File: src/rtl/mul_div_unit.sv
// mul_div_unit: iterative 32-step multiply/divide unit holding the result in HI/LO
module mul_div_unit (
  input  logic        clk_i,
  input  logic        rst_i,
  input  logic        start_i,
  input  logic [1:0]  op_i,
  input  logic [31:0] RS_data_i,
  input  logic [31:0] RT_data_i,
  output logic [31:0] HI_o,
  output logic [31:0] LO_o,
  output logic        busy_o,
  output logic        done_o
);
  typedef enum logic [1:0] {IDLE, CALC, FIX, DONE} state_t;
  state_t state, state_n;
  logic        is_div, sign_n, sign_q, accept, sgn;
  logic [31:0] m, rs, rs_mag, rt_mag, div_r, quo, rem, hi_fix, lo_fix;
  logic [63:0] acc, acc_step, prod;
  logic [32:0] mul_sum, div_p;
  logic [4:0]  cnt;
  logic        div_ge;
  assign sgn    = ~op_i[0];
  assign rs_mag = (sgn && RS_data_i[31]) ? -RS_data_i : RS_data_i;
  assign rt_mag = (sgn && RT_data_i[31]) ? -RT_data_i : RT_data_i;
  assign accept = start_i && (state == IDLE || state == DONE);
  assign busy_o = (state == CALC) || (state == FIX);
  assign done_o = (state == DONE);
  always_comb begin
    mul_sum  = {1'b0, acc[63:32]} + (acc[0] ? {1'b0, m} : 33'd0);
    div_p    = {acc[63:32], acc[31]};
    div_ge   = div_p >= {1'b0, m};
    div_r    = div_p[31:0] - m;
    acc_step = is_div ? (div_ge ? {div_r, acc[30:0], 1'b1} : {div_p[31:0], acc[30:0], 1'b0})
                      : {mul_sum, acc[31:1]};
    prod     = sign_q ? -acc : acc;
    quo      = sign_q ? -acc[31:0] : acc[31:0];
    rem      = sign_n ? -acc[63:32] : acc[63:32];
    hi_fix   = !is_div ? prod[63:32] : (m == '0 ? rs : rem);
    lo_fix   = !is_div ? prod[31:0] : (m == '0 ? '1 : quo);
  end
  always_comb begin
    state_n = (state == CALC) ? (cnt == 5'd31 ? FIX : CALC) :
              (state == FIX)  ? DONE :
              (start_i ? CALC : IDLE);
  end
  always_ff @(posedge clk_i or posedge rst_i) begin
    if (rst_i) state <= IDLE;
    else state <= state_n;
  end
  always_ff @(posedge clk_i or posedge rst_i) begin
    if (rst_i) begin
      is_div <= 1'b0;
      sign_n <= 1'b0;
      sign_q <= 1'b0;
      m      <= '0;
      rs     <= '0;
      acc    <= '0;
      cnt    <= '0;
      HI_o   <= '0;
      LO_o   <= '0;
    end else if (accept) begin
      is_div <= op_i[1];
      sign_n <= sgn && RS_data_i[31];
      sign_q <= sgn && (RS_data_i[31] ^ RT_data_i[31]);
      m      <= op_i[1] ? rt_mag : rs_mag;
      rs     <= RS_data_i;
      acc    <= {32'd0, op_i[1] ? rs_mag : rt_mag};
      cnt    <= '0;
    end else if (state == CALC) begin
      acc <= acc_step;
      cnt <= cnt + 5'd1;
    end else if (state == FIX) begin
      HI_o <= hi_fix;
      LO_o <= lo_fix;
    end
  end
endmodule
File: config.mk
export PLATFORM = asap7
export DESIGN_NAME = mul_div_unit
export DESIGN_NICKNAME = d
export VERILOG_FILES = /design/src/rtl/mul_div_unit.sv
export SDC_FILE = /design/constraint.sdc
export NUM_CORES = 1
export LEC_CHECK = 0
export BUFFER_PORTS_ARGS = -buffer_cell BUFx2_ASAP7_75t_R
export CORE_UTILIZATION = 40
export CORNER = TC
export CTS_CLUSTER_SIZE = 25
export DETAILED_ROUTE_END_ITERATION = 16
export MAX_ROUTING_LAYER = M5
export PLACE_DENSITY = 0.55
export SETUP_SLACK_MARGIN = 15.0
export SLEW_MARGIN = 20
export SYNTH_ARGS = -nofsm -noshare
export SYNTH_HDL_FRONTEND = slang
export SYNTH_SLANG_ARGS = --single-unit
export TNS_END_PERCENT = 30
File: constraint.sdc
# times in ps, capacitances in fF
create_clock -name clk_i -period 960 [get_ports clk_i]
set_input_delay 96 -clock clk_i [delete_from_list [all_inputs] [get_ports clk_i]]
set_output_delay 96 -clock clk_i [all_outputs]
set_load 5 [all_outputs]
==> metrics.cfg, run 1 <==
[worst_setup_path]
r2r_slack_ps = 327
worst-r2r-cell-count = 12
critPathBufInv = 1
cpPeakStageDelay_ps = 100
cp-end-kind = flop
crit_type = flop to flop
crit_start = acc[0]
path_depth = 12
cp_slowest_cell = DFFASRHQNx1
rr_endpoint = acc[62]
critical_path.top_delay_family = compound AO/OA/AOI/OAI gates
rr_startpoint = acc[0]
required_ps = 1027
worstSetupStartpointType = flop
endpoint = acc[62]
crit_chain = BUFx6f, OA21x2, OR4x1, OA31x2, OA211x2, AO221x1, OA221x2, OA211x2, AO21x1, XNOR2x2, AO32x1, AO21x1
crit_fanout = 72
critPathArrivalTime_ps = 700

[route]
drc = 0
m4_wirelength_um = 888
m2_length_um = 3759
routed-wl-m3_um = 4074
detail_route.iter0.violations = 600
first_pass_iters = 4
ant_nets = 0
vias_per_cell = 8.497
routedWlPerCell_um = 3.217
highest_layer = M5
wl_um = 8941
vias = 23610

[cts]
postCtsHoldBufs = 0
numCtsBuffers = 15
clkLatencyLatePin_ps = 87
cts_setup_buffers = 0
cts.clk_slew.worst_paths_ps = 17
cts_tree = done
root_buffer = BUFx8
cts_htree_levels = 1
cts_resized = 0
cts.sinks = 202
clock_path_buffers = 3

[yosys]
synth_cell_type_count = 41
synth-simple-area-share_pct = 22.13
yosys-top-cells-area = DFFASRHQNx1 26%, XNOR2x2 14%, AO21x1 7.4%
ys_seq_elements = 202
yosysTopAreaCell = DFFASRHQNx1
synthTopCellsByCount = 261 x XNOR2x2, 253 x AO21x1, 202 x DFFASRHQNx1
ys_warn_count = 1
yosysSeqAreaShare_pct = 25.75
postSynthCellCount = 2344
synth_comb_area_leader = compound AO/OA/AOI/OAI gates
async_flop_share_pct = 100.0
yosysMostFrequentCell = XNOR2x2
synth_ff_type = DFFASRHQNx1
avgSynthCellArea_um2 = 0.1269
synth_xor_area_share_pct = 16.00
synthAdderAreaFrac_pct = 1.681
synth_top_area_share_pct = 25.75
synthesis.area_um2 = 297.4
synth-compound-area-share_pct = 27.49

[floorplanning]
die_x_um = 29.27
initial_core_util_pct = 40.47
core_area_um2 = 734.8
dieArea_um2 = 856.6
row_count = 100
ios = 135
fp.dieH_um = 29.27

[cells_and_area]
final_nets = 2593
syn2layout_area_growth_pct = 6.682
n_antenna_cell = 0
final_cells = 2779
final_area_um2 = 317.3
utilization_pct = 43.18
fillers = 3889
drive_above_1_share_pct = 41.42

[global_route]
grt_start_max_net_pins = 95
grt_pass1_vias = 20030
grt_use_total_pct = 15.72
grt_overflow = 0
grt_pass1_wl_um = 12890

[power]
switching_share_pct = 43.53
power.switching_mw = 1.354
ir_worst_vdd_mv = 4.028
p_per_area_nw_per_um2 = 9801
leakagePower_nw = 234.2
seq_power_share_pct = 21.5
finalPower_mw = 3.110
p_int_mw = 1.756
clkPwrFrac_pct = 6.9
power_frac_comb_pct = 71.6

[min_path]
hold_class = input pin to async pin

[timing]
holdWs_ps = 30.36
slew_violations = 0
rsz0062_at_grt = no
skew_ps = 8.849
fmax_ghz = 1.581
setup_ws_ps = 327.5
slew_headroom_pct = 18.29
finalSetupViolations = 0
fin_crit_ps = 632.5
tns_ps = 0
tightestPinTransition_ps = 261.5
finalCritPeriodShare_pct = 65.89
hold_viol_final = 0

[placed_design]
place_congestion = 0.6805
placedCellCount = 2754
placed_area_um2 = 311.0
placement.io_buffers = 134
dp_hpwl_um = 6672
place_ws_ps = 342.4

[job]
max-cap-violations = 0

[status]
status = finished, final reports clean

## worst min path at each step
stage | cells past startpoint | slack (ps) | endpoint | from
2_1_floorplan | 1 | 55 | HI_o[21] | HI_o[21]
3_3_place_gp | 1 | 57 | LO_o[19] | LO_o[19]
3_5_place_dp | 1 | 57 | LO_o[6] | LO_o[6]
4_1_cts | 3 | 32 | sign_q | op_i[0]
5_1_grt | 2 | 32 | LO_o[29] | rst_i
6_report | 2 | 30 | LO_o[29] | rst_i
## worst reg2reg max path, delay by kind of cell (launching register included)
family,cells,stage delay (ps)
xor+xnor,1,30
simple gates,1,47
compound gates,9,391
flops,1,100
buf+inv,1,46
## per-layer routing
| layer | track usage (%) | up-vias |
|---|---|---|
| M5 | 1.991 | 0 |
| M1 | - | 8282 |
| M6 | - | 0 |
| M7 | - | - |
| M2 | 31.71 | 13700 |
| M4 | 2.868 | 136 |
| M3 | 22.63 | 1496 |
## cell families (layout without fill, tap and decap cells)
group,count (synthesis),after routing
DFF,202,202
adders and majority gates,37,37
other,1,202
xor gates and xnor gates,296,296
and+or+nand+nor,724,724
buffers and inverters,341,324
AOI/OAI and AO/OA,743,743
## registers in the layout, indices dropped and copies added (netlist names)
| signal | cells |
|---|---|
| sign_n | 1 |
| acc | 64 |
| m | 32 |
| HI_o | 32 |
| LO_o | 32 |
| cnt | 5 |
| state | 2 |
| is_div | 1 |
| rs | 32 |
| sign_q | 1 |
## placed cells by master (no fill, tap or decap), drive strengths merged, types with 38 or more instances in the layout
cell type and instances:
XNOR2 269, AO21 253, DFFASRHQN 202, TIEHI 202, AND2 178, OA21 174
BUF 173, INV 151, NAND2 135, OR2 91, AND3 83, NOR2 73
AOI21 70, OA211 68, OR3 62, AOI22 38
## layout make-up
type	instances	area (um2)	area share, %
inverters	148	6.532	2.059
tie cells	202	8.835	2.785
multi-input cells	1800	200.2	63.09
repair buffers	153	12.42	3.915
clock inverters	3	0.3353	0.1057
flip-flops and latches	202	76.57	24.13
clock buffers	20	5.103	1.608
well taps	251	7.319	2.307
## power groups by stage
stage / Sequential (mW) / Clock (mW) / Combinational [mW]
global route: 0.680 / 0.223 / 2.31
detailed placement: 0.669 / 0 / 2.21
CTS: 0.664 / 0.215 / 2.21
floorplan: 0.478 / 0 / 2.15
finish: 0.668 / 0.214 / 2.23
global placement: 0.666 / 0 / 2.20
Note: power is estimated with default switching activity, not from simulation.
==> run 2: changes to the inputs <==
- clock period: 960 -> 603 ps (I/O delays scaled with it)
==> metrics.cfg, run 2 (synthesized netlist as in run 1, its figures left out) <==
[cts]
cts_resized = 0
clock_path_buffers = 3
numCtsBuffers = 15
cts_setup_buffers = 0
root_buffer = BUFx8
clkLatencyLatePin_ps = 87
cts.sinks = 202
cts_tree = done
cts_htree_levels = 1
cts.clk_slew.worst_paths_ps = 16

[power]
ir_worst_vdd_mv = 5.319
p_int_mw = 2.914
switching_share_pct = 43.17
leakagePower_nw = 248.0
clkPwrFrac_pct = 6.9
power.switching_mw = 2.213
p_per_area_nw_per_um2 = 15660
seq_power_share_pct = 16.7
power_frac_comb_pct = 76.4

[route]
drc = 0
vias = 24060
first_pass_iters = 4
detail_route.iter0.violations = 695
ant_nets = 0
vias_per_cell = 8.344
wl_um = 9071
routedWlPerCell_um = 3.146

[timing]
fmax_ghz = 1.819
finalCritPeriodShare_pct = 91.16
tightestPinTransition_ps = 262.7
slew_headroom_pct = 17.92
rsz0062_at_grt = no
hold_viol_final = 1
fin_crit_ps = 549.7
tns_ps = 0
skew_ps = 9.411
finalSetupViolations = 0
setup_ws_ps = 53.32
slew_violations = 0
holdWs_ps = -1.601

[global_route]
grt_overflow = 0
grt_use_total_pct = 15.97
m3_usage_pct = 23.67
grt_busiest_layer = M2
grt_start_max_net_pins = 94
grt_pass1_wl_um = 13020
grt.m2_usage_pct = 31.53
grt_pass1_vias = 20580
gr-usage-m4_pct = 2.832

[status]
failed_checks = hold timing
status = finished, violations left

[placed_design]
dp_hpwl_um = 6992
placement.io_buffers = 134
place_congestion = 0.6895
place_ws_ps = 70.75
placedCellCount = 2851

[cells_and_area]
n_antenna_cell = 0
largest_reg_flops = 64
layout.cells.most_common = XNOR2x2
largest-register = acc
final_cells = 2883
final_nets = 2696
final_cell_mix = 261 x XNOR2x2, 253 x AO21x1, 202 x DFFASRHQNx1, 202 x TIEHIx1, 178 x AND2x2
fillers = 3819
syn2layout_area_growth_pct = 10.06
multiInputGateArea_um2 = 200.2
seq_area_um2 = 76.57
drive_above_1_share_pct = 43.73

[worst_setup_path]
worstSetupStartpointType = flop
crit_fanout = 41
critical_path.top_delay_family = compound AO/OA/AOI/OAI gates
required_ps = 668
cp-end-kind = flop
cp_slowest_cell = DFFASRHQNx1
critPathBufInv = 2
cpPeakStageDelay_ps = 87
crit_type = flop to flop
critPathArrivalTime_ps = 615
crit_chain = BUFx10, BUFx10, OR5x1, AND3x1, OR2x2, AO221x1, OA221x2, OA211x2, AO21x1, XNOR2x2, AO32x1, AO21x1

[floorplanning]
row_count = 100
dieArea_um2 = 856.6
ios = 135
core_area_um2 = 734.8
initial_core_util_pct = 40.47
die_x_um = 29.27
fp.dieH_um = 29.27

[job]
max-cap-violations = 0

[min_path]
hold_class = input pin to async pin

## run 2: cell count changes in the layout (fill, tap and decap cells not counted), sizes merged
cell,previous run,this run
INV,151,150
CKINVDC,0,1
BUF,173,277
## run 2: power groups by stage
stage                     registers, mW  logic (mW)  clock network (mW)
after global routing              0.870        4.05               0.366
after detailed placement          0.863        3.87                   0
after CTS                         0.855        3.88               0.354
final                             0.858        3.92               0.352
after global placement            0.862        3.85                   0
after floorplan                   0.759        3.45                   0
## run 2: area by class of cell
class / count / share of cell area (%)
inverter: 148 / 2.000
timing repair buffer: 256 / 6.699
multi-input combinational: 1800 / 61.15
sequential: 202 / 23.39
tap: 251 / 2.236
tie: 202 / 2.699
clock buffer: 21 / 1.675
clock inverter: 3 / 0.1514
## run 2: stage by stage
step | cell area [um2] | util, % | total power, mW
3_3_place_gp | 320.1 | 43.56 | 4.713
4_1_cts | 326.5 | 44.43 | 5.089
5_1_grt | 327.4 | 44.55 | 5.287
6_report | 327.4 | 44.55 | 5.127
3_5_place_dp | 320.1 | 43.56 | 4.733
2_1_floorplan | 307.4 | - | 4.205
## run 2: path summary, 6_finish.rpt
path                          startpoint      end  slack, ps  depth (start not counted)
setup / recovery                  acc[0]  acc[62]         53                         12
hold / removal                     rst_i  LO_o[8]         -2                          2
max in group asynchronous          rst_i   sign_n        419                          3
hold reg to reg                  LO_o[1]  LO_o[1]         57                          1
min in group clk_i         RS_data_i[23]   rs[23]          5                          2
setup reg to reg                  acc[0]  acc[62]         53                         12
## run 2: layer usage
layer  up-vias  routed length [um]  part of all wire [%]
M1        8489                   -                     -
M2       13880                3734                    41
M3        1542                4199                    46
M4         149                 923                    10
M5           0                 213                   2.3
M6           0                   0                     0
M7           -                   0                     0
## run 2: repair_timing
item / in CTS / in global routing
setup endpoints to repair: 0 / 0
hold buffers: 6 / 0
hold endpoints to repair: 6 / 0
==> run 3: changes to the inputs <==
--- a/config.mk
+++ b/config.mk
@@ -12,5 +12,5 @@
 export DETAILED_ROUTE_END_ITERATION = 16
 export MAX_ROUTING_LAYER = M5
-export PLACE_DENSITY = 0.55
+export PLACE_DENSITY = 0.58
 export SETUP_SLACK_MARGIN = 15.0
 export SLEW_MARGIN = 20
==> constraint.sdc (replaced) <==
# times in ps, capacitances in fF
create_clock -name clk_i -period 603 [get_ports clk_i]
set_input_delay 90.45 -clock clk_i [delete_from_list [all_inputs] [get_ports clk_i]]
set_output_delay 90.45 -clock clk_i [all_outputs]
set_load 5 [all_outputs]
==> metrics.cfg, run 3 (synthesized netlist as in run 1, its figures left out) <==
[cells_and_area]
largest_reg_flops = 64
n_antenna_cell = 0
final_nets = 2680
fillers = 3873
largest-register = acc
drive_above_1_share_pct = 43.41
final_cell_mix = 261 x XNOR2x2, 253 x AO21x1, 202 x DFFASRHQNx1, 202 x TIEHIx1, 178 x AND2x2
syn2layout_area_growth_pct = 9.348
layout.cells.most_common = XNOR2x2
utilization_pct = 44.26
final_cells = 2868

[global_route]
grt_start_max_net_pins = 114
grt_use_total_pct = 15.36
grt_overflow = 0
grt_pass1_wl_um = 12620
grt_pass1_vias = 20130

[power]
p_int_mw = 2.885
seq_power_share_pct = 16.8
p_per_area_nw_per_um2 = 15570
clkPwrFrac_pct = 7.0
leakagePower_nw = 244.2
ir_worst_vdd_mv = 6.018
power_frac_comb_pct = 76.3
switching_share_pct = 43.02
power.switching_mw = 2.178

[cts]
cts_resized = 0
clock_path_buffers = 3
cts_htree_levels = 1
numCtsBuffers = 15
root_buffer = BUFx8
cts_setup_buffers = 0
cts.sinks = 202
clkLatencyLatePin_ps = 86
cts.clk_slew.worst_paths_ps = 15
cts_tree = done
postCtsHoldBufs = 0

[floorplanning]
core_area_um2 = 734.8
row_count = 100
initial_core_util_pct = 40.47
die_x_um = 29.27
dieArea_um2 = 856.6
ios = 135
fp.dieH_um = 29.27

[worst_setup_path]
critPathArrivalTime_ps = 626
crit_type = flop to flop
cp-end-kind = flop
required_ps = 666
worstSetupStartpointType = flop
crit_fanout = 65

[route]
m2_length_um = 3483
drc = 0
detail_route.iter0.violations = 559
ant_nets = 0
m4_wirelength_um = 1031
first_pass_iters = 8
routedWlPerCell_um = 3.061
vias = 23860
wl_um = 8779
routed-wl-m3_um = 4064
vias_per_cell = 8.320

[timing]
fin_crit_ps = 562.3
tightestPinTransition_ps = 234.6
finalCritPeriodShare_pct = 93.26
slew_headroom_pct = 26.69
fmax_ghz = 1.778
tns_ps = 0
finalSetupViolations = 0
slew_violations = 0
holdWs_ps = 29.04
rsz0062_at_grt = no
skew_ps = 7.755
hold_viol_final = 0

[min_path]
hold_class = input pin to async pin

[placed_design]
placedCellCount = 2843
place_congestion = 0.7034
placement.io_buffers = 134
dp_hpwl_um = 6695

[status]
status = finished, final reports clean

[job]
max-cap-violations = 0

==> run 3: final cells by class <==
type / instances / area, um2 / area share [%]
clock inverters: 3 / 0.4811 / 0.1479
clock buffers: 22 / 5.555 / 1.708
multi-input cells: 1800 / 200.2 / 61.55
well taps: 251 / 7.319 / 2.251
flip-flops and latches: 202 / 76.57 / 23.55
inverters: 148 / 6.546 / 2.013
repair buffers: 240 / 19.74 / 6.070
tie cells: 202 / 8.835 / 2.717
==> run 3: power by group through the flow <==
| stage | sequential [mW] | combinational [mW] | clock, mW |
|---|---|---|---|
| final | 0.849 | 3.86 | 0.353 |
| after detailed placement | 0.853 | 3.83 | 0 |
| after global routing | 0.860 | 3.99 | 0.367 |
| after global placement | 0.852 | 3.81 | 0 |
| after CTS | 0.845 | 3.83 | 0.353 |
| after floorplan | 0.759 | 3.45 | 0 |
==> run 3: routing by layer <==
metal | vias to the layer above | part of all wire, % | track usage, %
M1 | 8458 | - | -
M2 | 13650 | 40 | 29.72
M3 | 1628 | 46 | 22.58
M4 | 122 | 12 | 3.608
M5 | 0 | 2.3 | 1.862
M6 | 0 | 0 | -
M7 | - | 0 | -
==> run 3: stage by stage <==
step | instance area (um2) | setup WS (ps) | total power, mW
floorplan | 307.4 | 15.25 | 4.205
global placement | 319.2 | 42.67 | 4.662
detailed placement | 319.2 | 40.69 | 4.679
CTS | 325.2 | 63.12 | 5.033
global route | 325.2 | 36.98 | 5.221
finish | 325.2 | 40.66 | 5.064
==> run 3: final timing paths <==
kind / from / to / slack, ps / cells past startpoint
min in group clk_i: RS_data_i[7] / rs[7] / 34 / 2
worst min register to register: LO_o[14] / LO_o[14] / 57 / 1
worst max register to register: acc[0] / acc[62] / 41 / 12
worst min-delay path: rst_i / LO_o[30] / 29 / 2
max in group asynchronous: rst_i / rs[20] / 395 / 3
worst max-delay path: acc[0] / acc[62] / 41 / 12
==> run 3: worst max-delay path: stages (launching register included) <==
cell	delay, ps
DFFASRHQNx1	78
BUFx6f	38
BUFx6f	44
OR5x1	64
AND3x1	27
OR2x2	26
AO221x1	41
OA221x2	43
OA211x2	33
AO21x1	24
XNOR2x2	28
AO32x1	23
AO21x1	18
